--- src/rtl/fix_msg_scheduler.sv ---
// -----------------------------------------------------------------------------
// fix_msg_scheduler
//
// Session-level scheduler for the outgoing FIX message path. It arbitrates
// among Logout, Logon and Heartbeat send requests, starts the body-length
// calculator, hands the captured length to the serializer and waits for the
// serializer to finish. It also owns the outgoing MsgSeqNum (binary value plus
// its decimal digit count) and the heartbeat interval timer.
//
// Ports
//   clk, rst            rising-edge clock, asynchronous active-high reset
//   logon_req_i         request to send a Logon (latched, merged while pending)
//   logout_req_i        request to send a Logout
//   hb_tick_i           one-cycle time-base tick for the heartbeat timer
//   hb_interval_i       heartbeat interval in ticks, 0 disables heartbeats
//   len_valid_i         body-length calculator result valid
//   msg_length_bin_i    binary body length from the calculator
//   tx_done_i           serializer finished the current message
//   start_o             one-cycle start pulse to the body-length calculator
//   create_message_o    message type code of the granted message
//   l_v_msgSeqNum_o     decimal digit count of seq_num_o (1..10)
//   seq_num_o           MsgSeqNum of the message in flight
//   body_len_o          captured body length
//   tx_start_o          one-cycle start pulse to the serializer
//   busy_o              high whenever a message is in flight
//   msg_sent_o          one-cycle pulse when a message completes
//   err_timeout_o       one-cycle pulse when the length never arrived
//   session_active_o    set by a sent Logon, cleared by a sent Logout
// -----------------------------------------------------------------------------
module fix_msg_scheduler #(
    parameter int SEQ_WIDTH = 32,
    parameter int TIMEOUT   = 64,
    parameter int HB_WIDTH  = 8
) (
    input  logic                 clk,
    input  logic                 rst,
    input  logic                 logon_req_i,
    input  logic                 logout_req_i,
    input  logic                 hb_tick_i,
    input  logic [HB_WIDTH-1:0]  hb_interval_i,
    input  logic                 len_valid_i,
    input  logic [7:0]           msg_length_bin_i,
    input  logic                 tx_done_i,
    output logic                 start_o,
    output logic [3:0]           create_message_o,
    output logic [3:0]           l_v_msgSeqNum_o,
    output logic [SEQ_WIDTH-1:0] seq_num_o,
    output logic [7:0]           body_len_o,
    output logic                 tx_start_o,
    output logic                 busy_o,
    output logic                 msg_sent_o,
    output logic                 err_timeout_o,
    output logic                 session_active_o
);

    // Message type codes driven on create_message_o.
    localparam logic [3:0] MSG_LOGON     = 4'd1;
    localparam logic [3:0] MSG_LOGOUT    = 4'd2;
    localparam logic [3:0] MSG_HEARTBEAT = 4'd3;

    localparam int CNT_W = $clog2(TIMEOUT + 1);
    localparam int THR_W = SEQ_WIDTH + 4;

    typedef enum logic [1:0] {
        IDLE     = 2'd0,
        WAIT_LEN = 2'd1,
        WAIT_TX  = 2'd2
    } state_t;

    state_t               state;
    logic                 pend_logout;
    logic                 pend_logon;
    logic                 pend_hb;
    logic [CNT_W-1:0]     timeout_cnt;
    logic [THR_W-1:0]     threshold;
    logic [HB_WIDTH-1:0]  hb_count;

    // -------------------------------------------------------------------------
    // Sequence-number helpers
    // -------------------------------------------------------------------------
    logic [SEQ_WIDTH-1:0] seq_plus;
    logic [THR_W-1:0]     thr_times_ten;
    logic                 seq_at_max;
    logic                 seq_hits_thr;

    always_comb begin
        seq_plus      = seq_num_o + SEQ_WIDTH'(1);
        seq_at_max    = &seq_num_o;
        // The digit count grows exactly when the new value reaches the next
        // power of ten, so a single equality against a running threshold is
        // enough; no divider is needed.
        seq_hits_thr  = ({4'b0000, seq_plus} == threshold);
        // x10 as (x<<3) + (x<<1)
        thr_times_ten = (threshold << 3) + (threshold << 1);
    end

    // -------------------------------------------------------------------------
    // Heartbeat timer
    // -------------------------------------------------------------------------
    logic                hb_enabled;
    logic [HB_WIDTH:0]   hb_count_plus;
    logic                hb_terminal;
    logic                msg_done;
    logic                hb_fire;

    always_comb begin
        hb_enabled    = session_active_o && (hb_interval_i != '0);
        hb_count_plus = {1'b0, hb_count} + {{HB_WIDTH{1'b0}}, 1'b1};
        // >= rather than == so a shrinking interval cannot strand the timer
        // above its new terminal value.
        hb_terminal   = hb_enabled && hb_tick_i &&
                        (hb_count_plus >= {1'b0, hb_interval_i});
        msg_done      = (state == WAIT_TX) && tx_done_i;
        // A completing message reloads the timer, which overrides a terminal
        // tick arriving in the same cycle.
        hb_fire       = hb_terminal && !msg_done;
    end

    always_ff @(posedge clk or posedge rst) begin
        if (rst) begin
            hb_count <= '0;
        end else if (msg_done) begin
            hb_count <= '0;
        end else if (hb_enabled && hb_tick_i) begin
            if (hb_terminal) begin
                hb_count <= '0;
            end else begin
                hb_count <= hb_count_plus[HB_WIDTH-1:0];
            end
        end
    end

    // -------------------------------------------------------------------------
    // Main FSM, pending flags, sequence number and session state
    // -------------------------------------------------------------------------
    always_ff @(posedge clk or posedge rst) begin
        if (rst) begin
            state            <= IDLE;
            pend_logout      <= 1'b0;
            pend_logon       <= 1'b0;
            pend_hb          <= 1'b0;
            timeout_cnt      <= '0;
            start_o          <= 1'b0;
            tx_start_o       <= 1'b0;
            msg_sent_o       <= 1'b0;
            err_timeout_o    <= 1'b0;
            busy_o           <= 1'b0;
            create_message_o <= 4'd0;
            body_len_o       <= 8'd0;
            seq_num_o        <= SEQ_WIDTH'(1);
            l_v_msgSeqNum_o  <= 4'd1;
            threshold        <= THR_W'(10);
            session_active_o <= 1'b0;
        end else begin
            // One-cycle pulses default low.
            start_o       <= 1'b0;
            tx_start_o    <= 1'b0;
            msg_sent_o    <= 1'b0;
            err_timeout_o <= 1'b0;

            case (state)
                IDLE: begin
                    // Fixed priority: Logout > Logon > Heartbeat.
                    if (pend_logout) begin
                        pend_logout      <= 1'b0;
                        create_message_o <= MSG_LOGOUT;
                    end else if (pend_logon) begin
                        pend_logon       <= 1'b0;
                        create_message_o <= MSG_LOGON;
                    end else if (pend_hb) begin
                        pend_hb          <= 1'b0;
                        create_message_o <= MSG_HEARTBEAT;
                    end
                    if (pend_logout || pend_logon || pend_hb) begin
                        start_o     <= 1'b1;
                        busy_o      <= 1'b1;
                        timeout_cnt <= '0;
                        state       <= WAIT_LEN;
                    end
                end

                WAIT_LEN: begin
                    if (len_valid_i) begin
                        body_len_o <= msg_length_bin_i;
                        tx_start_o <= 1'b1;
                        state      <= WAIT_TX;
                    end else if (timeout_cnt == CNT_W'(TIMEOUT - 1)) begin
                        // The granted message is dropped; sequence number and
                        // heartbeat timer are left untouched.
                        err_timeout_o <= 1'b1;
                        busy_o        <= 1'b0;
                        state         <= IDLE;
                    end else begin
                        timeout_cnt <= timeout_cnt + CNT_W'(1);
                    end
                end

                WAIT_TX: begin
                    if (tx_done_i) begin
                        msg_sent_o <= 1'b1;
                        busy_o     <= 1'b0;
                        state      <= IDLE;

                        if (seq_at_max) begin
                            seq_num_o       <= SEQ_WIDTH'(1);
                            l_v_msgSeqNum_o <= 4'd1;
                            threshold       <= THR_W'(10);
                        end else begin
                            seq_num_o <= seq_plus;
                            if (seq_hits_thr) begin
                                l_v_msgSeqNum_o <= l_v_msgSeqNum_o + 4'd1;
                                threshold       <= thr_times_ten;
                            end
                        end

                        if (create_message_o == MSG_LOGON) begin
                            session_active_o <= 1'b1;
                        end else if (create_message_o == MSG_LOGOUT) begin
                            session_active_o <= 1'b0;
                            pend_hb          <= 1'b0;
                        end
                    end
                end

                default: begin
                    busy_o <= 1'b0;
                    state  <= IDLE;
                end
            endcase

            // Requests are latched in every state. Placed after the grant
            // logic so a request coinciding with the grant of the same type
            // re-arms the flag as a new pending message.
            if (logout_req_i) begin
                pend_logout <= 1'b1;
            end
            if (logon_req_i) begin
                pend_logon <= 1'b1;
            end
            if (hb_fire) begin
                pend_hb <= 1'b1;
            end
        end
    end

endmodule

--- config.mk ---
export PLATFORM = ihp-sg13g2
export DESIGN_NAME = fix_msg_scheduler
export DESIGN_NICKNAME = d
export VERILOG_FILES = /design/src/rtl/fix_msg_scheduler.sv
export SDC_FILE = /design/constraint.sdc
export NUM_CORES = 1
export LEC_CHECK = 0
export BUFFER_PORTS_ARGS = -buffer_cell sg13g2_buf_2
export CAP_MARGIN = 40
export CORE_UTILIZATION = 45
export DETAILED_ROUTE_END_ITERATION = 7
export GPL_TIMING_DRIVEN = 0
export PLACE_DENSITY_LB_ADDON = 0.12
export SYNTH_ARGS = -nofsm -noshare
export SYNTH_HDL_FRONTEND = slang
export SYNTH_SLANG_ARGS = --single-unit
export TNS_END_PERCENT = 100
--- constraint.sdc ---
create_clock -name clk -period 2.7 [get_ports clk]
set_clock_uncertainty 0.2 [all_clocks]
set_input_delay 0.405 -clock clk [delete_from_list [all_inputs] [get_ports clk]]
set_output_delay 0.405 -clock clk [all_outputs]
set_load 0.01 [all_outputs]
# == Word level (Yosys, flattened, before mapping) ==
# Cells that the tools add are included.
# W data, S select, Z words.
# totals
regBits,110
# classes
addsub,5
magnitude_cmp,1
eq_ne,18
n_mux,47
reduce_logical,29
# ops
operator,n
$mux W36,2
$add A36 B36 Y36,1
$eq A32 B36 Y1,1
$add A32 B1 Y32 const B,1
$mux W32,1
$reduce_and A32 Y1,1
$mux W1,25
$mux W8,3
$mux W7,3
$mux W4,5
$ne A3 B3 Y1 const B,5
$pmux W7 S2,1
$ne A2 B2 Y1 const B,6
$reduce_bool A2 Y1,6
$add A8 B1 Y9 const B,1
$ge A9 B8 Y1,1
$reduce_and A3 Y1,3
$mux W2,4
$reduce_and A2 Y1,4
$reduce_and A4 Y1,2
$reduce_bool A8 Y1,1
$add A7 B1 Y7 const B,1
$eq A7 B6 Y1 const B,1
$pmux W2 S3,1
14 further kinds,20

# == Logic depth before layout (Yosys ltp) ==
# Gate-level depths: netlist of the first run.
# depth
depth_word,7
mapped_depth,16
mapped_depth_nobuf,11

# == Worst setup path before layout of the first run ==
# OpenSTA, ideal clock, no wires.
# synth_path
path_type,register to register
startpoint,reg seq_num_o[2]
endpoint,reg threshold[19]
t_arrival_ns,1.878
path_slack_ns,0.505
stages_incl_launch_ff,14
path_buffers,3
path_cell_list,dfrbpq_1 -> buf_8 -> and3_2 -> nand4_1 -> nor4_2 -> mux2_1 -> nand3_1 -> nand4_1 -> nor4_2 -> a21oi_2 -> buf_8 -> buf_8 -> nor3_1 -> a21o_1
# synth_via
elab_chain_cells,4
word_cells_on_any_way,6
classes_between,add/sub (1); eq/ne (1); mux (1); reduce/logical (3)
# synth_rtl
element,line_no,rtl
from (decl),47,"output logic [SEQ_WIDTH-1:0] seq_num_o,"
from (signal assigned),209,seq_num_o <= seq_plus;
$add A32 B1 Y32,87,seq_plus = seq_num_o + SEQ_WIDTH'(1);
$eq A32 B36 Y1,92,"seq_hits_thr = ({4'b0000, seq_plus} == threshold);"
$reduce_bool A2 Y1 (no line),-,
$reduce_and A3 Y1 (no line),-,
to (signal assigned),212,threshold <= thr_times_ten;
to (decl),75,logic [THR_W-1:0] threshold;
# Parallel ways exist; a longest one is shown, timed or not.
# A chain may end at the register's enable or synchronous reset.

# == Worst setup path in the final report of the first run ==
# layout_path
startpoint,reg seq_num_o[2]
endpoint,reg threshold[13]
# Same word-level chain as after synthesis.

==> results.md, run 1 <==
* Area added between synthesis and finish at 16.02%
* Netlist Area Pre-Place at 15220 um2
* Outcome: finished, violations left
* Synth top cells by count: o21ai_1, dfrbpq_1, nand2_1
* Static leakage at 1065 nW
* CTS tree: built
* Critical R2R Capture: threshold[13]
* Core Region at 33270 um2
* Die Wd at 218.9 um
* Most used cell, CP: buf_8
* Yosys top cell area share at 34.43%
* First-pass GRT wire length at 53940 um
* Total grt overflow at 0
* # fillers at 1946
* Crit path DAT at 2.61 ns
* Starting Density at 45.76%
* Layout cell share with drive strength beyond 1 at 13.90%
* Tapcell count at 0
* Post-synthesis sequential area ratio at 34.43%
* Synth Instances at 1106
* WL per Instance at 26.64 um
* Final hold violations at 0
* I/O pins at 77
* Crit start category: register
* Fmax at 0.3823 GHz
* Die ar. at 47930 um2
* Cell family with most CP delay: simple AND/OR/NAND/NOR gates
* Crit path largest cell delay at 0.19 ns
* Req. time, crit path at 2.69 ns
* H-tree depth at 4
* Pins Over Slew Limit at 0
* Clk buf depth at 2
* Crit-path cells: buf_8, nand3_1, nor4_2, buf_4, buf_8, nand4_1, buf_4, or4_1, nand3_1, o21ai_1, a221oi_1, a21oi_2, buf_2, nand2b_2, buf_8, buf_16, buf_1, o21ai_1
* Metal3 Routed Length at 15660 um
* Pwr dens at 258.8 nW/um2
* Metal4 routed WL at 1377 um
* Hold Crit Class: input pin to register
* Critical path class: register to register
* Synth area leader: dfrbpq_1
* Instance count on the critical path at 18
* Min setup slack post-route at 0.08447 ns
* Placement-stage cell area at 16450 um2
* Routability congestion estimate at 0.5218
* Top fanout value on the critical path at 8
* Number of warnings issued by yosys at 1
* Ranking of synthesized cells by area: dfrbpq_1, xnor2_1, o21ai_1
* Most common flop cell mapped by yosys: dfrbpq_1
* Max stage delay cell, worst path: dfrbpq_2
* Port Buf Inserts at 74
* Vias in the first global route at 8221
* Fin area at 17660 um2
* Vias per cell at 6.376
* #FFs+latches synth at 107
* Setup TNS at 0 ns
* Number of max-cap violations at 0
* Row count at 48
* R2R Setup Slk at 0.08 ns
* # DRC at 0
* Relative slew slack at 85.93%
* Pre-antenna DRT Iters at 4
* Diodes inserted at 0
* Pre-CTS setup slack at -0.4884 ns
* Reg-to-Reg Start: seq_num_o[2]
* Final net count at 1322
* Clock slew at reported path FFs at 0.03 ns
* CTS Hold Bufs at 0
* # setup viols final at 0
* Min Tclk post-route at 2.616 ns
* TritonCTS Buffers at 17
* Average size of a mapped cell at 13.77 um2
* Crit path launch: seq_num_o[2]
* RSZ-0062 raised after global routing: true
* Estimated wirelength of the detail-placed design at 26940 um
* Worst-Margin Slew at 0.3529 ns
* Post-DRT Antenna Nets at 0
* Placed Cells at 1257
* CTS root buf: buf_8
* Max-fanout violation count at 1
* Crit path buffers/inverters at 8
* Fin crit share at 96.87%
* Peak supply drop at 6.373 mV
* Failing checks: fanout limit
* Count leader, synth: o21ai_1
* Worst Setup EP: threshold[13]
* Non-Filler Instances at 1302
* Initial antenna violation count at 0
* Worst reg2reg path depth at 18
* Crit. End Element: register
* Unique masters post-synth at 37
* Clock sinks at 107
* Gr usage total at 9.625%
* Initial drt markers at 491
* Final WL at 34690 um
* Die Ht at 218.9 um
* Clock Latency Late Sink at 0.32 ns
* WL Metal2 at 17580 um
* Via count at 8302
* Largest net degree at the start of global routing at 17
## worst min path at each step
stage | start | to | slack (ns) | depth (start not counted)
6_report | logon_req_i | pend_logon | 0.05 | 2
4_1_cts | logon_req_i | pend_logon | 0.03 | 2
5_1_grt | logon_req_i | pend_logon | 0.001 | 2
2_1_floorplan | timeout_cnt[6] | timeout_cnt[6] | 0.05 | 1
3_5_place_dp | timeout_cnt[6] | timeout_cnt[6] | 0.07 | 1
3_3_place_gp | timeout_cnt[6] | timeout_cnt[6] | 0.06 | 1
## report_power, final
part	total, mW	switching (mW)	internal [mW]
registers	2.49	0.0834	2.40
clock network	1.38	0.485	0.895
logic	0.702	0.387	0.315
total	4.57	0.956	3.61
## flip-flops by register name, summed over array words and instances (netlist names)
| name | cells |
|---|---|
| pend_logout | 1 |
| timeout_cnt | 7 |
| err_timeout_o | 1 |
| session_active_o | 1 |
| pend_logon | 1 |
| body_len_o | 8 |
| state | 2 |
| seq_num_o | 32 |
| busy_o | 1 |
| hb_count | 8 |
| msg_sent_o | 1 |
| tx_start_o | 1 |
| pend_hb | 1 |
| create_message_o | 2 |
| threshold | 35 |
| start_o | 1 |
| l_v_msgSeqNum_o | 4 |
## cells in the final DEF, fill, tap and decap left out, types with 5 or more instances in the layout
| cell type | instances |
|---|---|
| a21o_1 | 27 |
| dfrbpq_1 | 102 |
| nand3b_1 | 15 |
| and3_1 | 6 |
| and4_1 | 5 |
| buf_8 | 19 |
| nand2_1 | 96 |
| buf_2 | 102 |
| nor4_1 | 11 |
| a221oi_1 | 20 |
| nor3_1 | 46 |
| a22oi_1 | 17 |
| xnor2_1 | 87 |
| inv_1 | 64 |
| or2_1 | 19 |
| mux2_1 | 22 |
| o21ai_1 | 121 |
| nor2b_1 | 23 |
| nand3_1 | 49 |
| buf_16 | 17 |
| a21oi_1 | 75 |
| nand2b_1 | 23 |
| nor2_1 | 66 |
| nor4_2 | 6 |
| buf_1 | 161 |
| xor2_1 | 19 |
| nand4_1 | 18 |
| dfrbpq_2 | 5 |
| and2_1 | 18 |
| buf_4 | 8 |
| nor3_2 | 13 |
## per-layer routing
metal	share of wire, %	up-vias	track usage (%)
Metal5	0.20	-	0
Metal4	4.0	7	0.2943
Metal3	45	230	15.84
Metal2	51	3831	23.13
Metal1	-	4234	-
## layout make-up
class | instances | area, um2 | area share [%]
buffer | 114 | 1089 | 6.163
clock buffer | 17 | 749.3 | 4.242
clock inverter | 5 | 27.22 | 0.1541
inverter | 59 | 321.1 | 1.818
multi-input combinational | 822 | 8620 | 48.80
sequential | 107 | 5251 | 29.73
tie | 2 | 14.52 | 0.08218
timing repair buffer | 176 | 1591 | 9.009
## what timing repair did
action,in CTS,in global routing
setup buffers,7,19
pin swaps,6,15
endpoints found under the setup margin,38,38
resized for setup,15,31
## per-stage QoR
stage	hold slack [ns]	power (mW)	util (%)
2_1_floorplan	0.05455	2.955	-
3_3_place_gp	0.06312	3.189	47.80
3_5_place_dp	0.06674	3.205	49.46
4_1_cts	0.02773	4.590	52.12
5_1_grt	0.0009897	4.759	53.09
6_report	0.05037	4.571	53.09
## cell families (layout without fill, tap and decap cells)
family | Yosys count | count (layout) | share of synthesized area (%)
buffers and inverters | 176 | 371 | 9.236
other | 1 | 2 | 0.04767
flip-flops | 107 | 107 | 34.43
AO/OA/AOI/OAI | 264 | 264 | 17.36
XOR/XNOR | 106 | 106 | 10.11
multiplexers | 23 | 23 | 2.872
AND/OR/NAND/NOR | 429 | 429 | 25.95
## worst register-to-register path, stage by stage, from the launching register on
cell and delay, ns:
dfrbpq_2 0.19, buf_8 0.07, nand3_1 0.10, nor4_2 0.19
buf_4 0.14, buf_8 0.08, nand4_1 0.11, buf_4 0.12
or4_1 0.18, nand3_1 0.09, o21ai_1 0.09, a221oi_1 0.16
a21oi_2 0.13, buf_2 0.10, nand2b_2 0.14, buf_8 0.12
buf_16 0.07, buf_1 0.10, o21ai_1 0.09
Note: power is estimated with default switching activity, not from simulation.
==> run 2: changes to the inputs <==
- clock period: 2.7 -> 3.3 ns (I/O delays scaled with it)
==> run 2 against run 1 <==
The run still ends with fanout limit unresolved. Final area down 2.4%. Sequential share of layout area up 0.68 points. Worst hold slack better by 0.022 ns. Core utilization down 1.3 points. Worst setup slack better by 0.19 ns. Largest power group unchanged. Non-clock buffer count down 23. Register-to-register slack better by 0.19 ns. Sequential cell count unchanged. Clock-buffer cell count unchanged. Global-route usage about the same. Wire length down 1.1%. Maximum frequency down 13%. Critical endpoint is now threshold[27].
==> results.md, run 2 (synthesized netlist as in run 1, its figures left out) <==
* Diodes inserted at 0 (unchanged)
* Crit path DAT at 2.97 ns (+0.36 ns)
* Pre-antenna DRT Iters at 4 (unchanged)
* Outcome: finished, violations left
* Peak supply drop at 4.175 mV (-34%)
* Die Wd at 218.9 um (unchanged)
* I/O pins at 77 (unchanged)
* Clk buf depth at 2 (unchanged)
* Final net count at 1299 (-1.7%)
* Failing checks: fanout limit
* Min setup slack post-route at 0.2794 ns (+0.1949 ns)
* Starting Density at 45.76% (unchanged)
* Core Region at 33270 um2 (unchanged)
* WL Metal2 at 17440 um (-0.84%)
* Max-fanout violation count at 1 (unchanged)
* Max FFs per register at 35 (unchanged)
* Layout cell share with drive strength beyond 1 at 12.43% (-1.5 points)
* Post-CTS Setup Inserts at 0 (-7)
* Placed Cells at 1257 (unchanged)
* Area added between synthesis and finish at 13.23%
* # DRC at 0 (unchanged)
* Clock Latency Late Sink at 0.31 ns (about the same)
* Clock sinks at 107 (unchanged)
* Via count at 8176 (-1.5%)
* CTS tree: built
* Largest net degree at the start of global routing at 17 (unchanged)
* Total Power at 3.728 mW (-18%)
* Vias in the first global route at 8179 (-0.51%)
* Row count at 48 (unchanged)
* Static leakage at 1084 nW (+1.8%)
* Critical path class: register to register
* Req. time, crit path at 3.25 ns (+0.56 ns)
* WL per Instance at 26.82 um (+0.68%)
* Post-DRT Antenna Nets at 0 (unchanged)
* Top fanout value on the critical path at 8 (unchanged)
* Largest registers: threshold x35, seq_num_o x32
* Pre-CTS setup slack at 0.1116 ns (+0.6000 ns)
* TritonCTS Buffers at 17 (unchanged)
* Die Ht at 218.9 um (unchanged)
* Metal3 Routed Length at 15680 um (+0.14%)
* Tapcell count at 0 (unchanged)
* Most common cell after layout, fill and taps aside: buf_1
* Number of max-cap violations at 0 (unchanged)
* Fin crit share at 91.53% (-5.3 points)
* Final hold violations at 0 (unchanged)
* DR top layer: Metal5
* Die ar. at 47930 um2 (unchanged)
* Initial drt markers at 384 (-22%)
* RSZ-0062 raised after global routing: false
* Estimated wirelength of the detail-placed design at 26940 um (unchanged)
* First-pass GRT wire length at 53780 um (-0.31%)
* CTS Hold Bufs at 0 (unchanged)
* Gr usage total at 9.592% (-0.032 points)
* Port Buf Inserts at 74 (unchanged)
* Post_cts resized at 0 (-15)
* CTS root buf: buf_8
* Initial antenna violation count at 0 (unchanged)
* Worst-Margin Slew at 0.3529 ns (+0.00005102 ns)
* Pwr dens at 216.2 nW/um2 (-16%)
* Clock slew at reported path FFs at 0.03 ns (about the same)
* Crit start category: register
* Fmax at 0.3311 GHz (-13%)
* Non-Filler Instances at 1279 (-1.8%)
* Total grt overflow at 0 (unchanged)
* # fillers at 1971 (+1.3%)
* Pins Over Slew Limit at 0 (unchanged)
* Crit. End Element: register
* Metal4 routed WL at 1180 um (-14%)
* Setup TNS at 0 ns (unchanged)
* Relative slew slack at 85.92% (about the same)
* Top reg by flops: threshold
* Final Util at 51.82% (-1.3 points)
* Min Tclk post-route at 3.021 ns (+0.4051 ns)
* Hold Crit Class: register to register
* Most frequent cells in the layout: buf_1, o21ai_1, dfrbpq_1, buf_2, nand2_1
* Routability congestion estimate at 0.5218 (unchanged)
* Vias per cell at 6.392 (+0.25%)
* H-tree depth at 4 (unchanged)
* # setup viols final at 0 (unchanged)
* Final WL at 34310 um (-1.1%)
[run 2: report_power, final]
group          total [mW]  internal [mW]  switching [mW]
sequential           2.02           1.96          0.0596
combinational       0.576          0.257           0.319
clock                1.13          0.731           0.395
[run 2: final timing paths]
kind	start	endpoint	slack [ns]	cells past startpoint
min in group asynchronous	rst	threshold[29]	0.47	3
worst min register to register	timeout_cnt[6]	timeout_cnt[6]	0.07	1
max in group asynchronous	rst	timeout_cnt[0]	1.60	7
worst min-delay path	timeout_cnt[6]	timeout_cnt[6]	0.07	1
worst max register to register	seq_num_o[3]	threshold[27]	0.28	15
worst max-delay path	seq_num_o[3]	threshold[27]	0.28	15
[run 2: area by class of cell]
| type | count | area, um2 | area share, % |
|---|---|---|---|
| Tie cell | 2 | 14.52 | 0.08420 |
| Clock buffer | 17 | 749.3 | 4.347 |
| Multi-Input combinational cell | 822 | 8569 | 49.71 |
| Buffer | 117 | 1085 | 6.294 |
| Inverter | 59 | 321.1 | 1.863 |
| Clock inverter | 5 | 27.22 | 0.1579 |
| Timing Repair Buffer | 150 | 1230 | 7.136 |
| Sequential cell | 107 | 5242 | 30.41 |
[run 2: per-stage QoR]
step / hold WS [ns] / instance area (um2)
after floorplan: 0.05455 / 15230
after global placement: 0.06312 / 15900
after detailed placement: 0.06674 / 16450
after CTS: 0.07569 / 17230
after global routing: 0.08424 / 17240
final: 0.07255 / 17240
[run 2: critical path, cell delays in order (launching register included)]
cell	delay (ns)
dfrbpq_1	0.26
nand3_1	0.14
nor4_1	0.23
buf_4	0.16
buf_1	0.18
nand4_1	0.16
buf_4	0.12
or4_1	0.18
nand3_1	0.09
o21ai_1	0.09
a221oi_1	0.16
a21oi_2	0.15
nand2b_2	0.18
buf_4	0.12
buf_1	0.23
o21ai_1	0.19
[run 2: layer usage]
metal	track usage (%)	vias up
Metal2	23.19	3806
Metal4	0.2943	2
Metal5	0	-
Metal3	15.68	173
Metal1	-	4195
==> run 3: changes to the inputs <==
- ABC_AREA: default -> 1
- CORE_UTILIZATION: 45 -> 40
- clock period: 3.3 -> 2.8 ns (I/O delays scaled with it)
==> run 3 against run 2 <==
The run ends with fanout limit, setup timing unresolved. Highest routed layer is now Metal4. Via count shrank 22%. Wire length down 23%. Final cell count fell by 12%. Final area is 11% lower. Worst hold slack worse by 0.0072 ns. Register-to-register slack got worse by 1.2 ns. Sequential share of layout area is 3.9 points higher. Maximum frequency fell by 18%. Largest cell class unchanged. Largest power group unchanged.
==> results.md, run 3 <==
* Outcome: finished, violations left
* Failing checks: fanout limit, setup timing
* Metal4 routed WL at 584 um (-51%)
* TritonCTS Buffers at 17 (unchanged)
* Area added between synthesis and finish at 23.41%
* Min setup slack post-route at -0.8798 ns (-1.159 ns)
* Initial antenna violation count at 0 (unchanged)
* Top fanout value on the critical path at 7 (-1)
* Largest net degree at the start of global routing at 17 (unchanged)
* Via count at 6355 (-22%)
* Port Buf Inserts at 74 (unchanged)
* Final net count at 1149 (-12%)
* Peak supply drop at 23.92 mV (+470%)
* Synth Instances at 928 (-16%)
* Pre-CTS setup slack at -1.805 ns (-1.917 ns)
* Hold Crit Class: register to register
* Clock slew at reported path FFs at 0.03 ns (about the same)
* Pwr dens at 356.9 nW/um2 (+65%)
* Total grt overflow at 0 (unchanged)
* Final Util at 50.04% (-1.8 points)
* RSZ-0062 raised after global routing: true
* First-pass GRT wire length at 41410 um (-23%)
* Number of warnings issued by yosys at 1 (unchanged)
* Unique masters post-synth at 36 (-2.7%)
* Relative slew slack at 88.46% (+2.5 points)
* R2R Setup Slk at -0.88 ns (-1.16 ns)
* Most frequent cells in the layout: nand2_1, inv_1, dfrbpq_1, buf_1, buf_2
* WL per Instance at 23.54 um (-12%)
* Metal4 Usage GRT at 0.06953% (-0.22 points)
* Min Tclk post-route at 3.680 ns (+0.6592 ns)
* Vias per cell at 5.629 (-12%)
* Layout cell share with drive strength beyond 1 at 17.27% (+4.8 points)
* Req. time, crit path at 2.80 ns (-0.45 ns)
* Die Ht at 211.0 um (-3.6%)
* H-tree depth at 4 (unchanged)
* Pre-antenna DRT Iters at 4 (unchanged)
* Initial drt markers at 231 (-40%)
* Yosys top cell area share at 42.32% (+7.9 points)
* Largest registers: threshold x35, seq_num_o x32
* Diodes inserted at 0 (unchanged)
* Metal3 Routed Length at 11690 um (-25%)
* Clock Latency Late Sink at 0.31 ns (about the same)
* Pins Over Slew Limit at 0 (unchanged)
* Most used cell, CP: buf_1
* Fmax at 0.2718 GHz (-18%)
* Crit path DAT at 3.67 ns (+0.70 ns)
* Clock sinks at 107 (unchanged)
* Most common flop cell mapped by yosys: dfrbpq_1
* Metal2 Usage GRT at 19.75% (-3.4 points)
* Hold-critical path endpoint: timeout_cnt[6]
* Placement-stage cell area at 13360 um2 (-19%)
* I/O pins at 77 (unchanged)
* Vias in the first global route at 6460 (-21%)
* Row count at 46 (-4.2%)
* Cell depth of the worst min-delay path at 2 (+1)
* GRT Max-Usage Layer: Metal2
* Fin area at 15280 um2 (-11%)
* Routability congestion estimate at 0.4751 (-8.9%)
* Count leader, synth: nand2_1
* Starting Density at 40.54% (-5.2 points)
* Gr usage total at 8.038% (-1.6 points)
* Max FFs per register at 35 (unchanged)
* CTS tree: built
* Crit start category: register
* Die Wd at 211.0 um (-3.6%)
* CTS root buf: buf_8
* Max-fanout violation count at 1 (unchanged)
* Core Region at 30550 um2 (-8.2%)
* Crit. End Element: register
* Final WL at 26570 um (-23%)
* # setup viols final at 40 (+40)
* Worst reg2reg path depth at 34 (+19)
* Critical R2R Capture: threshold[27]
* Netlist Area Pre-Place at 12390 um2 (-19%)
* Die ar. at 44500 um2 (-7.2%)
* WL Metal2 at 14300 um (-18%)
* Critical path class: register to register
* Final hold violations at 0 (unchanged)
* Synth area leader: dfrbpq_1
* Worst-Margin Slew at 0.2895 ns (-0.06348 ns)
* Reg-to-Reg Start: seq_num_o[1]
* Post-synthesis sequential area ratio at 42.32% (+7.9 points)
* Fin crit share at 131.4% (+40 points)
* Ranking of synthesized cells by area: dfrbpq_1, nand2_1, xnor2_1
* # fillers at 1859 (-5.7%)
* Most common cell after layout, fill and taps aside: nand2_1
* Number of max-cap violations at 0 (unchanged)
* Tapcell count at 0 (unchanged)
* Synth top cells by count: nand2_1, inv_1, dfrbpq_1
* Max stage delay cell, worst path: dfrbpq_2
* Estimated wirelength of the detail-placed design at 20190 um (-25%)
* Average size of a mapped cell at 13.35 um2 (-3.0%)
* Crit path largest cell delay at 0.19 ns (-0.07 ns)
* # DRC at 0 (unchanged)
* HP Start: timeout_cnt[6]
* Static leakage at 1032 nW (-4.8%)
* #FFs+latches synth at 107 (unchanged)
* Top reg by flops: threshold
* Clk buf depth at 2 (unchanged)
* Metal3 usage at 13.04% (-2.6 points)
* Post-DRT Antenna Nets at 0 (unchanged)
* Total Power at 5.455 mW (+46%)
## run 3: changes by cell type in the layout (fill, tap and decap cells not counted), moves of 32 or more
cell / change
a21oi_1: -33
buf_1: -49
inv_1: +77
nand2_1: +61
nand2_2: +32
nor3_1: -41
o21ai_1: -49
## run 3: worst max path at each step
stage	startpoint	end	slack, ns	cells after the start
floorplan	seq_num_o[1]	threshold[33]	-0.47	32
global placement	seq_num_o[1]	threshold[30]	-1.18	32
detailed placement	seq_num_o[1]	l_v_msgSeqNum_o[0]	-1.81	37
CTS	seq_num_o[1]	threshold[17]	-1.0	34
global route	seq_num_o[1]	threshold[17]	-1.21	35
finish	seq_num_o[1]	threshold[27]	-0.88	34
## run 3: power breakdown
part | total [mW] | switching [mW] | internal [mW]
combinational | 1.36 | 0.780 | 0.583
sequential | 2.77 | 0.200 | 2.57
clock | 1.32 | 0.460 | 0.862
total | 5.45 | 1.44 | 4.01
## run 3: timing repair
item                                    4_1_cts  5_1_grt
endpoints found under the hold margin         0        1
gates resized for setup                      60       34
endpoints found under the setup margin       46       49
pin swaps                                    18       24
hold buffers                                  0        1
setup buffers                                41       30
## run 3: critical path: cells and delay by family (launching register included)
kind	cells	cell delay, ns
simple gates	15	1.80
xor+xnor	2	0.25
flops	1	0.19
buf+inv	16	1.10
compound gates	1	0.05
## run 3: cell families after synthesis
family	synth area share (%)
AND/OR/NAND/NOR	29.72
buffers and inverters	8.526
AO/OA/AOI/OAI	10.55
flip-flops	42.32
XOR/XNOR	7.501
multiplexers	1.319
other	0.05860
## run 3: cell type report
class	instances	area [um2]	area share, %
clock inverters	5	27.22	0.1781
repair buffers	180	1918	12.55
multi-input cells	649	6223	40.72
clock buffers	17	749.3	4.903
inverters	144	812.9	5.318
flip-flops and latches	107	5247	34.33
plain buffers	25	292.1	1.911
tie cells	2	14.52	0.09497
## run 3: per-layer routing
metal,part of all wire (%),vias up
Metal2,54,2812
Metal3,44,97
Metal1,-,3446
Metal5,0,-
Metal4,2.2,0
## run 3: through the flow
stage,setup TNS [ns],hold slack [ns],std cells
floorplan,-16.97,0.04646,929
global placement,-128.55,0.05645,1003
detailed placement,-60.27,0.05901,1039
CTS,-36.38,0.01788,1102
global route,-45.35,0.008472,1129
finish,-31.57,0.06536,1129
